**src/rtl/fetch_sequencer_if.sv**
```systemverilog
// Fetch-side bus between fetch_sequencer, InstructionMemory and the datapath.
// Retired_cnt exists only when FETCH_PERF_CNT_EN is defined.
interface fetch_sequencer_if #(
  parameter int unsigned ADDR_W = 16
);
  logic [ADDR_W-1:0] Address;
  logic              I_rd;
  logic [15:0]       Instruction;
  logic [15:0]       IR;
  logic              Dec_valid;
  logic              Exec_done;
  logic              Zero;
  logic [ADDR_W-1:0] PC;
  logic              Halted;
`ifdef FETCH_PERF_CNT_EN
  logic [15:0]       Retired_cnt;

  modport master (
    output Address, I_rd, IR, Dec_valid, PC, Halted, Retired_cnt,
    input  Instruction, Exec_done, Zero
  );
  modport slave (
    input  Address, I_rd, IR, Dec_valid, PC, Halted, Retired_cnt,
    output Instruction, Exec_done, Zero
  );
`else
  modport master (
    output Address, I_rd, IR, Dec_valid, PC, Halted,
    input  Instruction, Exec_done, Zero
  );
  modport slave (
    input  Address, I_rd, IR, Dec_valid, PC, Halted,
    output Instruction, Exec_done, Zero
  );
`endif
endinterface

```
**src/rtl/fetch_sequencer.sv**
```systemverilog
// PC/fetch controller: FETCH -> DECODE -> EXEC, jz redirect, sticky halt.
// Optional retired-instruction counter enabled by FETCH_PERF_CNT_EN.
module fetch_sequencer #(
  parameter int unsigned ADDR_W    = 16,
  parameter int unsigned MEM_DEPTH = 128,
  parameter int unsigned RESET_PC  = 0
) (
  input  logic               Clk,
  input  logic               Rst,
  fetch_sequencer_if.master  bus
);

  localparam logic [ADDR_W:0]   DEPTH_L    = (ADDR_W+1)'(MEM_DEPTH);
  localparam logic [ADDR_W-1:0] RESET_PC_L = ADDR_W'(RESET_PC);

  typedef enum logic [1:0] {
    S_FETCH,
    S_DECODE,
    S_EXEC,
    S_HALT
  } state_t;

  state_t            r_state;
  state_t            w_next;
  logic [ADDR_W-1:0] r_pc;
  logic [15:0]       r_ir;
  logic [ADDR_W-1:0] w_offset;
  logic [ADDR_W-1:0] w_pc_next;
  logic              w_oob;
  logic              w_illegal;
  logic              w_take;

  assign w_oob     = ({1'b0, r_pc} >= DEPTH_L);
  assign w_illegal = (r_ir[15:12] > 4'd5);
  assign w_take    = (r_ir[15:12] == 4'd5) && bus.Zero;
  assign w_offset  = {{(ADDR_W-8){r_ir[7]}}, r_ir[7:0]};
  assign w_pc_next = r_pc + (w_take ? w_offset : ADDR_W'(1));

  always_ff @(posedge Clk) begin
    if (Rst) r_state <= S_FETCH;
    else     r_state <= w_next;
  end

  always_comb begin
    w_next = r_state;
    unique case (r_state)
      S_FETCH:  w_next = w_oob ? S_HALT : S_DECODE;
      S_DECODE: w_next = w_illegal ? S_HALT : S_EXEC;
      S_EXEC:   w_next = bus.Exec_done ? S_FETCH : S_EXEC;
      S_HALT:   w_next = S_HALT;
      default:  w_next = S_FETCH;
    endcase
  end

  // Outputs are forced low while Rst is high, whatever state reset interrupted.
  // An illegal opcode never raises Dec_valid, so the datapath never starts it.
  always_comb begin
    bus.I_rd      = 1'b0;
    bus.Dec_valid = 1'b0;
    bus.Halted    = 1'b0;
    if (!Rst) begin
      bus.I_rd      = (r_state == S_FETCH) && !w_oob;
      bus.Dec_valid = (r_state == S_DECODE) && !w_illegal;
      bus.Halted    = (r_state == S_HALT);
    end
  end

  always_ff @(posedge Clk) begin
    if (Rst) begin
      r_pc <= RESET_PC_L;
      r_ir <= '0;
    end else begin
      if (r_state == S_FETCH && !w_oob) r_ir <= bus.Instruction;
      if (r_state == S_EXEC && bus.Exec_done) r_pc <= w_pc_next;
    end
  end

  assign bus.Address = r_pc;
  assign bus.PC      = r_pc;
  assign bus.IR      = r_ir;

`ifdef FETCH_PERF_CNT_EN
  logic [15:0] r_retired;

  always_ff @(posedge Clk) begin
    if (Rst) begin
      r_retired <= '0;
    end else if (r_state == S_EXEC && bus.Exec_done && r_retired != '1) begin
      r_retired <= r_retired + 16'd1;
    end
  end

  assign bus.Retired_cnt = r_retired;
`endif

endmodule

```
**src/flat_wrapper.sv**
```systemverilog
// flat-port wrapper written by rule: the top's interface ports become plain ports
module fetch_sequencer_flat 
#(
  parameter int unsigned ADDR_W    = 16,
  parameter int unsigned MEM_DEPTH = 128,
  parameter int unsigned RESET_PC  = 0
)
  (Clk, Rst, bus_Address, bus_I_rd, bus_IR, bus_Dec_valid, bus_PC, bus_Halted, bus_Instruction, bus_Exec_done, bus_Zero);
  fetch_sequencer_if #(.ADDR_W(ADDR_W)) bus_i ();
  input  logic Clk;
  input  logic Rst;
  output wire logic [$bits(bus_i.Address)-1:0] bus_Address;
  output wire logic [$bits(bus_i.I_rd)-1:0] bus_I_rd;
  output wire logic [$bits(bus_i.IR)-1:0] bus_IR;
  output wire logic [$bits(bus_i.Dec_valid)-1:0] bus_Dec_valid;
  output wire logic [$bits(bus_i.PC)-1:0] bus_PC;
  output wire logic [$bits(bus_i.Halted)-1:0] bus_Halted;
  input wire logic [$bits(bus_i.Instruction)-1:0] bus_Instruction;
  input wire logic [$bits(bus_i.Exec_done)-1:0] bus_Exec_done;
  input wire logic [$bits(bus_i.Zero)-1:0] bus_Zero;
  assign bus_Address = bus_i.Address;
  assign bus_I_rd = bus_i.I_rd;
  assign bus_IR = bus_i.IR;
  assign bus_Dec_valid = bus_i.Dec_valid;
  assign bus_PC = bus_i.PC;
  assign bus_Halted = bus_i.Halted;
  assign bus_i.Instruction = bus_Instruction;
  assign bus_i.Exec_done = bus_Exec_done;
  assign bus_i.Zero = bus_Zero;
  fetch_sequencer #(.ADDR_W(ADDR_W), .MEM_DEPTH(MEM_DEPTH), .RESET_PC(RESET_PC)) u_core (.Clk(Clk), .Rst(Rst), .bus(bus_i));
endmodule
```
**config.mk**
```make
export PLATFORM = ihp-sg13g2
export DESIGN_NAME = fetch_sequencer_flat
export DESIGN_NICKNAME = d
export VERILOG_FILES = /design/src/rtl/fetch_sequencer_if.sv /design/src/rtl/fetch_sequencer.sv /design/src/flat_wrapper.sv
export SDC_FILE = /design/constraint.sdc
export NUM_CORES = 1
export LEC_CHECK = 0
export BUFFER_PORTS_ARGS = -buffer_cell sg13g2_buf_2
export CAP_MARGIN = 20
export CORE_MARGIN = 24
export CORE_UTILIZATION = 45
export CTS_BUF_LIST = sg13g2_buf_8
export CTS_CLUSTER_DIAMETER = 100
export DETAILED_ROUTE_END_ITERATION = 12
export GPL_ROUTABILITY_DRIVEN = 0
export PLACE_DENSITY_LB_ADDON = 0.1
export SKIP_CTS_REPAIR_TIMING = 1
export SYNTH_ARGS = -nofsm -noshare
export SYNTH_HDL_FRONTEND = slang
export SYNTH_SLANG_ARGS = --single-unit
```
**constraint.sdc**
```tcl
create_clock -name Clk -period 2.3 [get_ports Clk]
set_clock_uncertainty 0.1 [all_clocks]
set_input_delay 0.23 -clock Clk [delete_from_list [all_inputs] [get_ports Clk]]
set_output_delay 0.23 -clock Clk [all_outputs]
set_load 0.1 [all_outputs]
```
**ihp-sg13g2_excerpts/config.mk**
```make
# Excerpt of ihp-sg13g2/config.mk
# A value set with ?= is a default, which the design's own settings replace.
export DONT_USE_CELLS += \
sg13g2_lgcp_1 \
sg13g2_sighold \
sg13g2_slgcp_1 \
sg13g2_dfrbp_2
export MIN_ROUTING_LAYER    ?= Metal2
export MAX_ROUTING_LAYER    ?= Metal5
```
**ihp-sg13g2_excerpts/tech.lef**
```lef
# Excerpt of ihp-sg13g2/lef/sg13g2_tech.lef
LAYER Metal1
  TYPE ROUTING ;
  DIRECTION HORIZONTAL ;
  PITCH 0.42 ;
  WIDTH 0.16 ;
END Metal1
LAYER Metal2
  TYPE ROUTING ;
  DIRECTION VERTICAL ;
  PITCH 0.48 ;
  WIDTH 0.20 ;
END Metal2
LAYER Metal3
  TYPE ROUTING ;
  DIRECTION HORIZONTAL ;
  PITCH 0.42 ;
  WIDTH 0.20 ;
END Metal3
LAYER Metal4
  TYPE ROUTING ;
  DIRECTION VERTICAL ;
  PITCH 0.48 ;
  WIDTH 0.20 ;
END Metal4
LAYER Metal5
  TYPE ROUTING ;
  DIRECTION HORIZONTAL ;
  PITCH 0.42 ;
  WIDTH 0.20 ;
END Metal5
# Excerpt of ihp-sg13g2/lef/sg13g2_stdcell.lef
SITE CoreSite
  CLASS CORE ;
  SIZE 0.48 BY 3.78 ;
END CoreSite
```
**ihp-sg13g2_excerpts/setRC.tcl**
```tcl
# Excerpt of ihp-sg13g2/setRC.tcl
# Resistance in kohm and capacitance in pF, per um of wire. Final timing uses extracted values instead.
set_layer_rc -layer Metal2 -resistance 2.53519E-03 -capacitance 1.69121E-04
set_layer_rc -layer Metal3 -resistance 1.54329E-03 -capacitance 1.82832E-04
set_layer_rc -layer Metal4 -resistance 6.31424E-04 -capacitance 1.66454E-04
set_layer_rc -layer Metal5 -resistance 6.84051E-04 -capacitance 8.57431E-05
set_wire_rc -signal -resistance 2.07259E-03 -capacitance 1.73072E-04
set_wire_rc -clock -resistance 2.48603E-03 -capacitance 1.44812E-04
```
**ihp-sg13g2_excerpts/cells.lib**
```liberty
/* An excerpt, not the whole library; the values are those that the flow read. Cells: for some kinds
   of gate, the type with the most instances after synthesis (run 1). Some cells of the worst setup
   path after synthesis (run 1) are included. Some of that path's arcs have their delay table, with
   only the index points near the path's slews and loads. Everything else is left out. */
/* ihp-sg13g2/lib/sg13g2_stdcell_typ_1p20V_25C.lib */
library (sg13g2_stdcell_typ_1p20V_25C) {
  delay_model : table_lookup;
  capacitive_load_unit (1,pf);
  leakage_power_unit : "1pW";
  time_unit : "1ns";
  voltage_unit : "1V";
  nom_temperature : 25;
  nom_voltage : 1.2;
  operating_conditions (sg13g2_stdcell_typ_1p20V_25C) {
    process : 1;
    temperature : 25;
    voltage : 1.2;
  }
  lu_table_template (TIMING_DELAY_7x7ds1) {
    variable_1 : input_net_transition;
    variable_2 : total_output_net_capacitance;
  }
  cell (sg13g2_a21oi_1) {
    area : 9.072;
    cell_leakage_power : 114.477;
    pin (Y) {
      direction : "output";
      function : "!((A1*A2)+B1)";
    }
    pin (A1) {
      direction : "input";
      capacitance : 0.00301392;
    }
    pin (A2) {
      direction : "input";
      capacitance : 0.00304949;
    }
    pin (B1) {
      direction : "input";
      capacitance : 0.00287829;
    }
  }
  cell (sg13g2_and2_1) {
    area : 9.072;
    pin (X) {
      direction : "output";
      function : "(A*B)";
      timing () {
        related_pin : "B";
        timing_sense : positive_unate;
        timing_type : combinational;
        cell_rise (TIMING_DELAY_7x7ds1) {
          index_1 ("0.174, 0.3294");
          index_2 ("0.001, 0.0234");
          values ( \
            "0.12286, 0.19369", \
            "0.153264, 0.226618" \
          );
        }
      }
    }
    pin (A) {
      direction : "input";
      capacitance : 0.00254256;
    }
    pin (B) {
      direction : "input";
      capacitance : 0.00253612;
    }
  }
  cell (sg13g2_buf_1) {
    area : 7.2576;
    pin (X) {
      direction : "output";
      function : "A";
      timing () {
        related_pin : "A";
        timing_sense : positive_unate;
        timing_type : combinational;
        cell_fall (TIMING_DELAY_7x7ds1) {
          index_1 ("0.0966, 0.174");
          index_2 ("0.001, 0.0234, 0.039");
          values ( \
            "0.0854813, 0.142136, 0.177085", \
            "0.105421, 0.163464, 0.198522" \
          );
        }
      }
    }
    pin (A) {
      direction : "input";
      capacitance : 0.00226339;
    }
  }
  cell (sg13g2_dfrbpq_1) {
    area : 48.9888;
    cell_leakage_power : 510.516;
    pin (Q) {
      direction : "output";
      function : "IQ";
      timing () {
        related_pin : "CLK";
        timing_sense : non_unate;
        timing_type : rising_edge;
        cell_fall (TIMING_DELAY_7x7ds1) {
          index_1 ("0.0186, 0.0966, 0.174");
          index_2 ("0.108, 0.18, 0.3");
          values ( \
            "0.396453, 0.555453, 0.820278", \
            "0.434144, 0.593605, 0.857955", \
            "0.459339, 0.618299, 0.883161" \
          );
        }
      }
    }
    pin (CLK) {
      direction : "input";
      capacitance : 0.00276968;
    }
    pin (D) {
      direction : "input";
      capacitance : 0.00141962;
    }
    pin (RESET_B) {
      direction : "input";
      capacitance : 0.00508666;
    }
    ff (IQ,IQN) {
      clear : "RESET_B'";
      clocked_on : "CLK";
      next_state : "D";
    }
  }
  cell (sg13g2_nand2_1) {
    area : 7.2576;
    cell_leakage_power : 81.2456;
    pin (Y) {
      direction : "output";
      function : "!(A*B)";
      timing () {
        related_pin : "A";
        timing_sense : negative_unate;
        timing_type : combinational;
        cell_fall (TIMING_DELAY_7x7ds1) {
          index_1 ("0.0186, 0.0966, 0.174");
          index_2 ("0.001, 0.0234");
          values ( \
            "0.0301493, 0.124142", \
            "0.0529312, 0.165599", \
            "0.0657727, 0.201198" \
          );
        }
      }
    }
    pin (A) {
      direction : "input";
      capacitance : 0.00288593;
    }
    pin (B) {
      direction : "input";
      capacitance : 0.00297812;
    }
  }
  cell (sg13g2_nor2_1) {
    area : 7.2576;
    cell_leakage_power : 82.9235;
    pin (Y) {
      direction : "output";
      function : "!(A+B)";
      timing () {
        related_pin : "B";
        timing_sense : negative_unate;
        timing_type : combinational;
        cell_rise (TIMING_DELAY_7x7ds1) {
          index_1 ("0.0186, 0.0966");
          index_2 ("0.0648, 0.108");
          values ( \
            "0.406183, 0.654438", \
            "0.442158, 0.690831" \
          );
        }
      }
    }
    pin (A) {
      direction : "input";
      capacitance : 0.00304068;
    }
    pin (B) {
      direction : "input";
      capacitance : 0.00291906;
    }
  }
  cell (sg13g2_nor4_1) {
    area : 10.8864;
    pin (Y) {
      direction : "output";
      function : "!(A+B+C+D)";
      timing () {
        related_pin : "A";
        timing_sense : negative_unate;
        timing_type : combinational;
        cell_rise (TIMING_DELAY_7x7ds1) {
          index_1 ("0.174, 0.3294, 0.6408");
          index_2 ("0.001, 0.0234");
          values ( \
            "0.158012, 0.427982", \
            "0.18102, 0.462158", \
            "0.208862, 0.519243" \
          );
        }
      }
    }
    pin (A) {
      direction : "input";
      capacitance : 0.00298675;
    }
    pin (B) {
      direction : "input";
      capacitance : 0.003003;
    }
    pin (C) {
      direction : "input";
      capacitance : 0.00297233;
    }
    pin (D) {
      direction : "input";
      capacitance : 0.00283259;
    }
  }
}
```
### Cells and area after synthesis (run 1), for the excerpt's cell types

Cells by type:

| library cell | count | total area (sq um) |
|---|---|---|
| nand2_1 | 51 | 370.1 |
| dfrbpq_1 | 34 | 1665.6 |
| nor2_1 | 29 | 210.5 |
| a21oi_1 | 26 | 235.9 |
| buf_1 | 25 | 181.4 |
| and2_1 | 9 | 81.6 |
| nor4_1 | 3 | 32.7 |
| types not in the excerpt (25) | 144 | 1565.4 |
| total | 321 | 4343.3 |

### Worst setup path after synthesis (run 1), arc by arc

No wires, ideal clock.

| start of the path | value |
|---|---|
| path kind | register to output |
| clock arrival at the launching flip-flop | 0.0000 ns |

Arc by arc:

| library cell | timing arc | transitions | input transition (ns) | fanout | output load (pF) | cell delay (ns) |
|---|---|---|---|---|---|---|
| dfrbpq_1 | CLK to Q | rise to fall | 0.0000 | 8 | 0.1195 | 0.4128 |
| nor4_1 | A to Y | fall to rise | 0.3656 | 2 | 0.0055 | 0.2416 |
| and2_1 | B to X | rise to rise | 0.1952 | 2 | 0.0052 | 0.1404 |
| nor2b_1 | B_N to Y | rise to rise | 0.0392 | 2 | 0.0052 | 0.1055 |
| nor2b_1 | B_N to Y | rise to rise | 0.1136 | 3 | 0.0084 | 0.1536 |
| nand2_1 | A to Y | rise to fall | 0.1382 | 8 | 0.0223 | 0.1783 |
| buf_1 | A to X | fall to fall | 0.1499 | 10 | 0.0286 | 0.1685 |
| nor2_1 | B to Y | fall to rise | 0.0965 | 1 | 0.1000 | 0.6447 |

| end of the path | value |
|---|---|
| arrival | 2.0455 ns |
| required time | 1.9700 ns |
| path slack | -0.0755 ns |

==> results of run 1 <==
registers in the layout, summed over array words and instances, names as in the netlist:
signal / cells
u_core.bus.Address: 16
u_core.r_state: 2
u_core.bus.IR: 16
cell usage in the layout (no fill, tap or decap):
master	instances
inv_1	25
or3_1	3
nand2_2	2
tiehi	34
mux2_1	11
nand2_1	51
nand4_1	7
and2_1	9
or2_2	1
nor3_1	6
nor4_1	2
nand2b_1	3
nand3_1	10
xnor2_1	8
nor4_2	1
buf_1	20
buf_8	9
o21ai_1	21
nand2b_2	2
nor2_2	2
or2_1	4
a221oi_1	2
or3_2	3
nor2b_1	10
a21o_1	7
and3_1	2
nor2_1	28
buf_2	71
xor2_1	1
a22oi_1	10
a21oi_1	26
nand3b_1	6
dfrbpq_1	34
through the flow:
step / utilization / cells
floorplan: - / 354
global placement: 0.551 / 414
detailed placement: 0.551 / 414
CTS: 0.578 / 429
global route: 0.581 / 431
finish: 0.581 / 431
area by class of cell:
| type | instances | area [sq um] |
|---|---|---|
| clock buffer | 9 | 212 |
| clock inverter | 6 | 32.7 |
| fill | 562 | 3880 |
| inverter | 19 | 103 |
| multi-input combinational | 238 | 2320 |
| sequential | 34 | 1670 |
| tie | 34 | 247 |
| timing repair buffer | 91 | 789 |
routing by layer:
layer	routed length [um]	vias to the layer above	track usage	share of wire
Metal1	-	1281	-	-
Metal3	4440	38	0.104	0.47
Metal5	0	-	0	0
Metal4	177	0	0	0.019
Metal2	4790	1013	0.147	0.51
worst max path at each step:
| stage | to |
|---|---|
| after global routing | u_core.bus.Address[11]$_SDFFE_PP0P_ |
| after global placement | u_core.bus.Address[11]$_SDFFE_PP0P_ |
| final | u_core.bus.Address[11]$_SDFFE_PP0P_ |
| after CTS | u_core.bus.Address[11]$_SDFFE_PP0P_ |
| after detailed placement | u_core.bus.Address[11]$_SDFFE_PP0P_ |
| after floorplan | u_core.bus.Address[12]$_SDFFE_PP0P_ |
worst register-to-register path, delay by kind of cell, from the launching register on:
family	cells	stage delay, ns
mux	1	0.14
buf+inv	3	0.37
simple gates	4	0.44
compound gates	5	0.73
flops	1	0.20
where the power goes:
group	total (uW)	internal [uW]	switching [uW]
clock network	469	295	174
logic	313	75.9	237
registers	875	850	24.9
cell families (layout without fill, tap and decap cells):
logic type,after synthesis,count (layout)
AO/OA/AOI/OAI,66,66
XOR/XNOR,9,9
buffers and inverters,48,125
flip-flops,34,34
multiplexers,11,11
other,1,34
AND/OR/NAND/NOR,152,152
==> summary.md, run 1 <==
| Metric | Value |
|---|---|
| Yosys cell types | `32` |
| Slowest stage delay, CP | `0.20 ns` |
| Number of cells on the critical path | `13` |
| R2r startpoint | `u_core.bus.IR[13]$_SDFFE_PP0P_` |
| CP Capture Type | `register` |
| Final wirelength | `9.41 mm` |
| DRC Markers | `0` |
| Total global-route track usage | `0.0616` |
| Largest net degree at the start of global routing | `9` |
| WL/cell | `21.8 um` |
| Max Slew Vio Count | `0` |
| Mapped cell area | `4340 sq um` |
| Die H | `146 um` |
| Die area | `21400 sq um` |
| Post-Syn Instances | `321` |
| Post-synthesis sequential area ratio | `0.383` |
| Crit Path Class | `reg -> reg` |
| Clock Sinks | `34` |
| H-tree depth | `3` |
| Share of cells above drive strength 1 | `0.211` |
| Ys flop type | `dfrbpq_1` |
| Pre-CTS setup slack | `0.0809 ns` |
| Main combinational cell family by area after synthesis | `simple AND/OR/NAND/NOR gates` |
| Post-route setup TNS | `0 ns` |
| Slew headroom | `0.897` |
| Crit path buffers/inverters | `3` |
| Crit path DAT | `2.07 ns` |
| Status | `finished, final reports clean` |
| Syn Area/Cell | `13.5 sq um` |
| Reg2Reg Depth | `13` |
| Slew of the pin with the lowest slew margin | `0.259 ns` |
| Vias in the first global route | `2422` |
| Worst skew pair latency | `0.17 ns` |
| Endpoint, Worst Hold | `u_core.bus.IR[4]$_SDFFE_PP0P_` |
| Worst Path Required | `2.25 ns` |
| Nets | `447` |
| GRT overflow | `0` |
| Post-synthesis xor/xnor area fraction | `0.0301` |
| Maximum fanout along the worst path | `8` |
| Clk pin slew, worst setup/hold paths | `0.03 ns` |
| Max Cap Viol | `0` |
| Hold Slack | `0.128 ns` |
| # diodes | `0` |
| Flops & latches, synth | `34` |
| PwrDens | `308 nW/um^2` |
| Die width | `146 um` |
| Leakage | `0.261 uW` |
| Placed cell area | `5100 sq um` |
| R2R Setup Slk | `0.18 ns` |
| CTS tree | `built` |
| Post-route setup slack | `0.182 ns` |
| Commonest cells post-synth | `51 x nand2_1, 34 x dfrbpq_1, 29 x nor2_1, 26 x a21oi_1, 25 x buf_1` |
| Row cnt | `25` |
| RR Endpoint | `u_core.bus.Address[11]$_SDFFE_PP0P_` |
| Core Area | `9250 sq um` |
| Min cycle time layout | `2.12 ns` |
| Yosys top cell area share | `0.383` |
| CP Launch Point | `u_core.bus.IR[13]$_SDFFE_PP0P_` |
| Cells along the critical path | `nand3b_1 -> buf_1 -> buf_1 -> nand3b_1 -> a22oi_1 -> nor2_1 -> a21o_1 -> a221oi_1 -> o21ai_1 -> buf_1 -> nor4_2 -> a22oi_1 -> mux2_1` |
| Via density | `5.41` |
| RSZ-0062 raised after global routing | `false` |
| Delay-heaviest family, CP | `compound AO/OA/AOI/OAI gates` |
| Initial DRC Count | `174` |
| DRT antenna net count | `0` |
| Most common cell in the netlist | `nand2_1` |
| IO Pins | `71` |
| Post-synthesis compound-gate area fraction | `0.150` |
| Top cell type by total area after synthesis | `dfrbpq_1` |
| Most used cell, CP | `buf_1` |
| Clock Root Buffer | `buf_8` |
| Hold Path Class | `in -> reg` |
| Routed via count | `2332` |
| Startpoint Class | `register` |
| Hold Path Origin | `bus_Instruction[4]` |
| Number of buffers created by CTS | `9` |
| Final non-filler cell area | `5370 sq um` |
| Hold path cells | `3` |
| Syn. warnings | `1` |
| Synth area leaders | `dfrbpq_1 38%, nand2_1 8.5%, a21oi_1 5.4%, nor2_1 4.8%, mux2_1 4.6%` |
| Max-fanout violation count | `0` |
| Fmax | `472 MHz` |
| Initial core utilization | `0.469` |
| Final Power | `1660 uW` |
| First-pass GRT wire length | `15.0 mm` |
| Peak VDD IR | `6.23 mV` |
| Slowest cell on the critical path | `dfrbpq_1` |
| Final hold viol count | `0` |
| Period Utilization, post-route | `0.921` |
| Area grow syn2layout | `23.7%` |
| Hpwl dp | `7.55 mm` |
| Port Buffers | `70` |
| Simple-gate share of the synthesized area | `0.305` |
| Setup violators final | `0` |
| Mux cell area share after synthesis | `0.0460` |
| TritonRoute pass-1 iters | `4` |
| Initial antenna violation count | `0` |
| CTS Buffer Depth | `2` |
| Tap cells | `0` |
Power figures use the tool's default switching activity.
==> inputs of run 2 (changes only) <==
==> constraint.sdc (replaced) <==
create_clock -name Clk -period 2.3 [get_ports Clk]
set_clock_uncertainty 0.1 [all_clocks]
set_input_delay 0.115 -clock Clk [delete_from_list [all_inputs] [get_ports Clk]]
set_output_delay 0.115 -clock Clk [all_outputs]
set_load 0.1 [all_outputs]
==> run 2 against run 1 <==
Total power rose by 0.20%. Hold slack got worse by 0.11 ns. Register-to-register slack barely moved. Critical path type unchanged.
==> summary.md, run 2 (synthesized netlist as in run 1, its figures left out) <==
| Metric | Value |
|---|---|
| Status | `finished, final reports clean` |
| Pre-CTS setup slack | `0.0889 ns (+0.00799 ns)` |
| R2R Setup Slk | `0.18 ns (about the same)` |
| Hold path cells | `3 (unchanged)` |
| Max-fanout violation count | `0 (unchanged)` |
| DRC Markers | `0 (unchanged)` |
| Final hold viol count | `0 (unchanged)` |
| Area grow syn2layout | `23.7% (about the same)` |
| RR Endpoint | `u_core.bus.Address[12]$_SDFFE_PP0P_` |
| FF+latch area | `1670 sq um (unchanged)` |
| Total global-route track usage | `0.0609 (-0.000744)` |
| Post-route setup slack | `0.177 ns (-0.00529 ns)` |
| CTS Buffer Depth | `2 (unchanged)` |
| H-tree depth | `3 (unchanged)` |
| R2r startpoint | `u_core.bus.IR[13]$_SDFFE_PP0P_` |
| Final wirelength | `9.35 mm (-0.66%)` |
| Die area | `21400 sq um (unchanged)` |
| WL/cell | `21.6 um (-0.89%)` |
| Crit Path Class | `reg -> reg` |
| Largest net degree at the start of global routing | `9 (unchanged)` |
| Maximum fanout along the worst path | `8 (unchanged)` |
| Nets | `448 (+0.22%)` |
| Max Slew Vio Count | `0 (unchanged)` |
| Hold Path Origin | `bus_Instruction[1]` |
| Global Route Metal3 Usage | `0.101 (-0.00311)` |
| Metal4 Track Usage GR | `0 (unchanged)` |
| Startpoint Class | `register` |
| Global route hottest layer | `Metal2` |
| Number of buffers created by CTS | `9 (unchanged)` |
| Grt Metal2 use | `0.148 (+0.000639)` |
| RSZ-0062 raised after global routing | `false` |
| Metal3 wire len | `4.38 mm (-1.3%)` |
| Final non-filler cell area | `5370 sq um (about the same)` |
| TritonRoute pass-1 iters | `4 (unchanged)` |
| Routed via count | `2348 (+0.69%)` |
| Reg2Reg Depth | `12 (-1)` |
| Hold Path Class | `in -> reg` |
| Fmax | `471 MHz (-0.25%)` |
| Row cnt | `25 (unchanged)` |
| Via density | `5.44 (+0.45%)` |
| Placed cell area | `5110 sq um (about the same)` |
| Hold Slack | `0.0127 ns (-0.115 ns)` |
| Most used cell, CP | `o21ai_1` |
| Inst Count DP | `415 (+0.24%)` |
| Vias in the first global route | `2387 (-1.4%)` |
| First-pass GRT wire length | `14.9 mm (-0.24%)` |
| CTS tree | `built` |
| Tap cells | `0 (unchanged)` |
| Worst Path Required | `2.25 ns (about the same)` |
| # diodes | `0 (unchanged)` |
| Clk pin slew, worst setup/hold paths | `0.03 ns (about the same)` |
| Initial core utilization | `0.469 (unchanged)` |
| Clock Root Buffer | `buf_8` |
| Metal4 WL post-DR | `196 um (+11%)` |
| Crit path DAT | `2.08 ns (about the same)` |
| Initial antenna violation count | `0 (unchanged)` |
| Slew of the pin with the lowest slew margin | `0.252 ns (-0.00704 ns)` |
| Hpwl dp | `7.60 mm (+0.79%)` |
| IO Pins | `71 (unchanged)` |
| Most frequent cells in the layout | `70 x buf_2, 51 x nand2_1, 34 x dfrbpq_1, 34 x tiehi, 29 x nor2_1` |
| Initial DRC Count | `179 (+2.9%)` |
| Max Cap Viol | `0 (unchanged)` |
| DRT antenna net count | `0 (unchanged)` |
| Die width | `146 um (unchanged)` |
| Cells along the critical path | `nand3b_1 -> buf_4 -> buf_1 -> or3_2 -> o21ai_1 -> nand4_1 -> o21ai_1 -> nand2_1 -> o21ai_1 -> nand2_2 -> mux2_1 -> mux2_1` |
| PwrDens | `309 nW/um^2 (+0.23%)` |
| Port Buffers | `70 (unchanged)` |
| Multi-input gate area | `2310 sq um (-0.62%)` |
| Layout Cells excl Fill | `432 (+0.23%)` |
| Die H | `146 um (unchanged)` |
| CP Capture Type | `register` |
| Metal2 Wirelength | `4.77 mm (-0.50%)` |
| Period Utilization, post-route | `0.923 (+0.00230)` |
| Peak VDD IR | `3.01 mV (-52%)` |
| Min cycle time layout | `2.12 ns (+0.00529 ns)` |
| Slew headroom | `0.900 (+0.00281)` |
| Post-route setup TNS | `0 ns (unchanged)` |
| Endpoint, Worst Hold | `u_core.bus.IR[1]$_SDFFE_PP0P_` |
| Setup violators final | `0 (unchanged)` |
| Slowest cell on the critical path | `nand4_1` |
| Core Area | `9250 sq um (unchanged)` |
| Commonest non-fill, non-tap cell in the layout | `buf_2` |
| Fillers | `548 (-2.5%)` |
| Clock Sinks | `34 (unchanged)` |
| GRT overflow | `0 (unchanged)` |
| Leakage | `0.262 uW (+0.31%)` |
| Share of cells above drive strength 1 | `0.206 (-0.00512)` |
| Slowest stage delay, CP | `0.26 ns (+0.06 ns)` |
| Worst skew pair latency | `0.17 ns (about the same)` |
==> run 2: cell type report <==
type,count,share of cell area
clock inverter,6,0.00608
clock buffer,9,0.0395
sequential,34,0.310
multi-input combinational,238,0.430
tie,34,0.0459
timing repair buffer,92,0.149
inverter,19,0.0193
==> run 2: worst max-delay path by stage <==
stage | from | to | slack [ns] | cells after the start
2_1_floorplan | u_core.bus.IR[1]$_SDFFE_PP0P_ | u_core.bus.Address[12]$_SDFFE_PP0P_ | 0.02 | 11
3_3_place_gp | u_core.bus.IR[13]$_SDFFE_PP0P_ | u_core.bus.Address[15]$_SDFFE_PP0P_ | 0.15 | 11
3_5_place_dp | u_core.bus.IR[13]$_SDFFE_PP0P_ | u_core.bus.Address[14]$_SDFFE_PP0P_ | 0.09 | 11
4_1_cts | u_core.bus.IR[13]$_SDFFE_PP0P_ | u_core.bus.Address[12]$_SDFFE_PP0P_ | 0.09 | 11
5_1_grt | u_core.bus.IR[13]$_SDFFE_PP0P_ | u_core.bus.Address[15]$_SDFFE_PP0P_ | 0.02 | 12
6_report | u_core.bus.IR[13]$_SDFFE_PP0P_ | u_core.bus.Address[12]$_SDFFE_PP0P_ | 0.18 | 12
==> run 2: layer usage <==
metal   part of all wire  vias to the layer above
Metal1                 -                     1277
Metal4             0.021                        0
Metal2              0.51                     1022
Metal3              0.47                       49
Metal5                 0                        -
==> run 2: per-stage QoR <==
step	total power [uW]	util
after floorplan	1120	-
after global placement	1190	0.552
after detailed placement	1200	0.552
after CTS	1670	0.578
after global routing	1730	0.581
final	1660	0.581
==> run 2: worst max-delay path, delay by kind of cell, from the launching register on <==
kind                   cells  cell delay (ns)
buffers and inverters      2             0.19
flip-flops                 1             0.19
multiplexers               2             0.33
AND/OR/NAND/NOR            5             0.80
AO/OA/AOI/OAI              3             0.39
==> run 2: power breakdown <==
part | switching [uW] | internal [uW] | total, uW
clock network | 177 | 295 | 472
logic | 237 | 77.2 | 314
registers | 24.1 | 850 | 874
total | 438 | 1220 | 1660
==> inputs of run 3 (changes only) <==
BUFFER_PORTS_ARGS = unset   (was -buffer_cell sg13g2_buf_2)
DONT_BUFFER_PORTS = 1   (was unset)
==> run 3 against run 2 <==
The flow now finishes with violations (fanout limit). Core utilization is 1.7 points lower. Die area stayed put. Sequential cell count stayed put. Via count is 5.5% lower. Total power is 0.23% lower. Maximum frequency is 0.70% lower. Non-clock buffer count is 30 lower. Clock-buffer cell count stayed put. Largest cell class unchanged.
==> summary.md, run 3 (synthesized netlist as in run 1, its figures left out) <==
| Metric | Value |
|---|---|
| Initial core utilization | `0.469 (unchanged)` |
| Nets | `418 (-6.7%)` |
| Die area | `21400 sq um (unchanged)` |
| Slowest cell on the critical path | `a221oi_1` |
| Global Route Metal3 Usage | `0.0995 (-0.00131)` |
| DRC Markers | `0 (unchanged)` |
| CP Capture Type | `register` |
| H-tree depth | `3 (unchanged)` |
| Core Area | `9250 sq um (unchanged)` |
| Final hold viol count | `0 (unchanged)` |
| GRT overflow | `0 (unchanged)` |
| Row cnt | `25 (unchanged)` |
| Die width | `146 um (unchanged)` |
| First-pass GRT wire length | `13.9 mm (-6.7%)` |
| Max-fanout violation count | `1 (+1)` |
| Final core occ | `0.564 (-0.0167)` |
| R2R Setup Slk | `0.16 ns (-0.02 ns)` |
| Initial DRC Count | `133 (-26%)` |
| Die H | `146 um (unchanged)` |
| # diodes | `0 (unchanged)` |
| RSZ-0062 raised after global routing | `false` |
| Peak VDD IR | `2.47 mV (-18%)` |
| Port Buffers | `0 (-100%)` |
| Slowest stage delay, CP | `0.20 ns (-0.06 ns)` |
| Max Slew Vio Count | `0 (unchanged)` |
| Post-route setup slack | `0.162 ns (-0.0150 ns)` |
| Global route hottest layer | `Metal2` |
| CP Launch Point | `u_core.bus.IR[13]$_SDFFE_PP0P_` |
| Hold Path Class | `in -> reg` |
| Crit path DAT | `2.09 ns (about the same)` |
| Max Cap Viol | `0 (unchanged)` |
| Metal2 Wirelength | `4.82 mm (+1.0%)` |
| Setup violators final | `0 (unchanged)` |
| Total global-route track usage | `0.0583 (-0.00260)` |
| Multi-input gate area | `2310 sq um (unchanged)` |
| Setup crit end | `u_core.bus.Address[13]$_SDFFE_PP0P_` |
| Cells along the critical path | `nand3b_1 -> buf_1 -> nand3b_1 -> a22oi_1 -> nor2_1 -> a21o_1 -> a221oi_1 -> o21ai_1 -> buf_1 -> and2_1 -> o21ai_1 -> mux2_1` |
| CTS tree | `built` |
| Clock Root Buffer | `buf_8` |
| IO Pins | `71 (unchanged)` |
| Fmax | `468 MHz (-0.70%)` |
| Initial antenna violation count | `0 (unchanged)` |
| Layout Cells excl Fill | `402 (-6.9%)` |
| Metal4 Track Usage GR | `0 (unchanged)` |
| Share of cells above drive strength 1 | `0.0597 (-0.146)` |
| Violated checks | `fanout limit` |
| Number of buffers created by CTS | `9 (unchanged)` |
| Metal4 WL post-DR | `81 um (-59%)` |
| FF+latch area | `1670 sq um (unchanged)` |
| Worst Path Required | `2.25 ns (about the same)` |
| DRT antenna net count | `0 (unchanged)` |
| RR Endpoint | `u_core.bus.Address[13]$_SDFFE_PP0P_` |
| Largest net degree at the start of global routing | `45 (+36)` |
| Via density | `5.52 (+1.6%)` |
| Slew headroom | `0.639 (-0.260)` |
| Worst skew pair latency | `0.17 ns (about the same)` |
| Maximum fanout along the worst path | `8 (unchanged)` |
| Startpoint Class | `register` |
| Area grow syn2layout | `20.1%` |
| Status | `finished, violations left` |
| Pre-CTS setup slack | `0.140 ns (+0.0509 ns)` |
| Vias in the first global route | `2165 (-9.3%)` |
| Min cycle time layout | `2.14 ns (+0.0150 ns)` |
| Crit Path Class | `reg -> reg` |
| Most frequent cells in the layout | `51 x nand2_1, 37 x buf_1, 34 x dfrbpq_1, 34 x tiehi, 29 x nor2_1` |
| Inst Count DP | `363 (-13%)` |
| Grt Metal2 use | `0.138 (-0.0102)` |
| Leakage | `0.276 uW (+5.3%)` |
| WL/cell | `23.2 um (+7.1%)` |
| Routed via count | `2220 (-5.5%)` |
| Metal3 wire len | `4.42 mm (+0.78%)` |
| Clock Sinks | `34 (unchanged)` |
| R2r startpoint | `u_core.bus.IR[13]$_SDFFE_PP0P_` |
| Post-route setup TNS | `0 ns (unchanged)` |
| TritonRoute pass-1 iters | `4 (unchanged)` |
| Fillers | `529 (-3.5%)` |
| Final wirelength | `9.32 mm (-0.32%)` |
| Clk pin slew, worst setup/hold paths | `0.03 ns (about the same)` |
| Hpwl dp | `7.12 mm (-6.3%)` |
| Commonest non-fill, non-tap cell in the layout | `nand2_1` |
| PwrDens | `317 nW/um^2 (+2.7%)` |
| Reg2Reg Depth | `12 (unchanged)` |
| CTS Buffer Depth | `2 (unchanged)` |
| Slew of the pin with the lowest slew margin | `0.905 ns (+0.653 ns)` |
| Period Utilization, post-route | `0.930 (+0.00654)` |
| Tap cells | `0 (unchanged)` |
-- run 3: report_power, final --
| part | total (uW) | internal (uW) | switching (uW) |
|---|---|---|---|
| registers | 896 | 850 | 46.1 |
| clock network | 473 | 295 | 178 |
| logic | 287 | 74.7 | 213 |
| total | 1660 | 1220 | 437 |
-- run 3: worst min path at each step --
stage / slack, ns / start / endpoint / cells past startpoint
2_1_floorplan: 0.12 / bus_Instruction[0] / u_core.bus.IR[0]$_SDFFE_PP0P_ / 2
3_3_place_gp: 0.09 / Rst / u_core.bus.Address[7]$_SDFFE_PP0P_ / 1
3_5_place_dp: 0.09 / Rst / u_core.bus.IR[7]$_SDFFE_PP0P_ / 1
4_1_cts: -0.09 / Rst / u_core.bus.IR[7]$_SDFFE_PP0P_ / 1
5_1_grt: 0.001 / Rst / u_core.bus.Address[13]$_SDFFE_PP0P_ / 2
6_report: 0.004 / Rst / u_core.bus.Address[13]$_SDFFE_PP0P_ / 2
-- run 3: per-stage QoR --
stage	instance area, sq um	hold WS, ns	power [uW]
after floorplan	4580	0.121	1120
after global placement	4620	0.0910	1170
after detailed placement	4620	0.0914	1170
after CTS	4870	-0.0933	1640
after global routing	5220	0.00104	1730
final	5220	0.00418	1660
-- run 3: metal layers --
metal,part of all wire,vias up
Metal5,0,-
Metal4,0.0087,0
Metal3,0.47,20
Metal2,0.52,983
Metal1,-,1217
-- run 3: cell type report --
type / instances / area share
multi-input combinational: 238 / 0.443
timing repair buffer: 62 / 0.124
inverter: 19 / 0.0198
tie: 34 / 0.0473
clock inverter: 6 / 0.00626
clock buffer: 9 / 0.0407
sequential: 34 / 0.319
-- run 3: worst max-delay path, delay by kind of cell, from the launching register on --
kind / cells / cell delay [ns]
buffers and inverters: 2 / 0.27
AO/OA/AOI/OAI: 5 / 0.82
AND/OR/NAND/NOR: 4 / 0.49
flip-flops: 1 / 0.17
multiplexers: 1 / 0.18
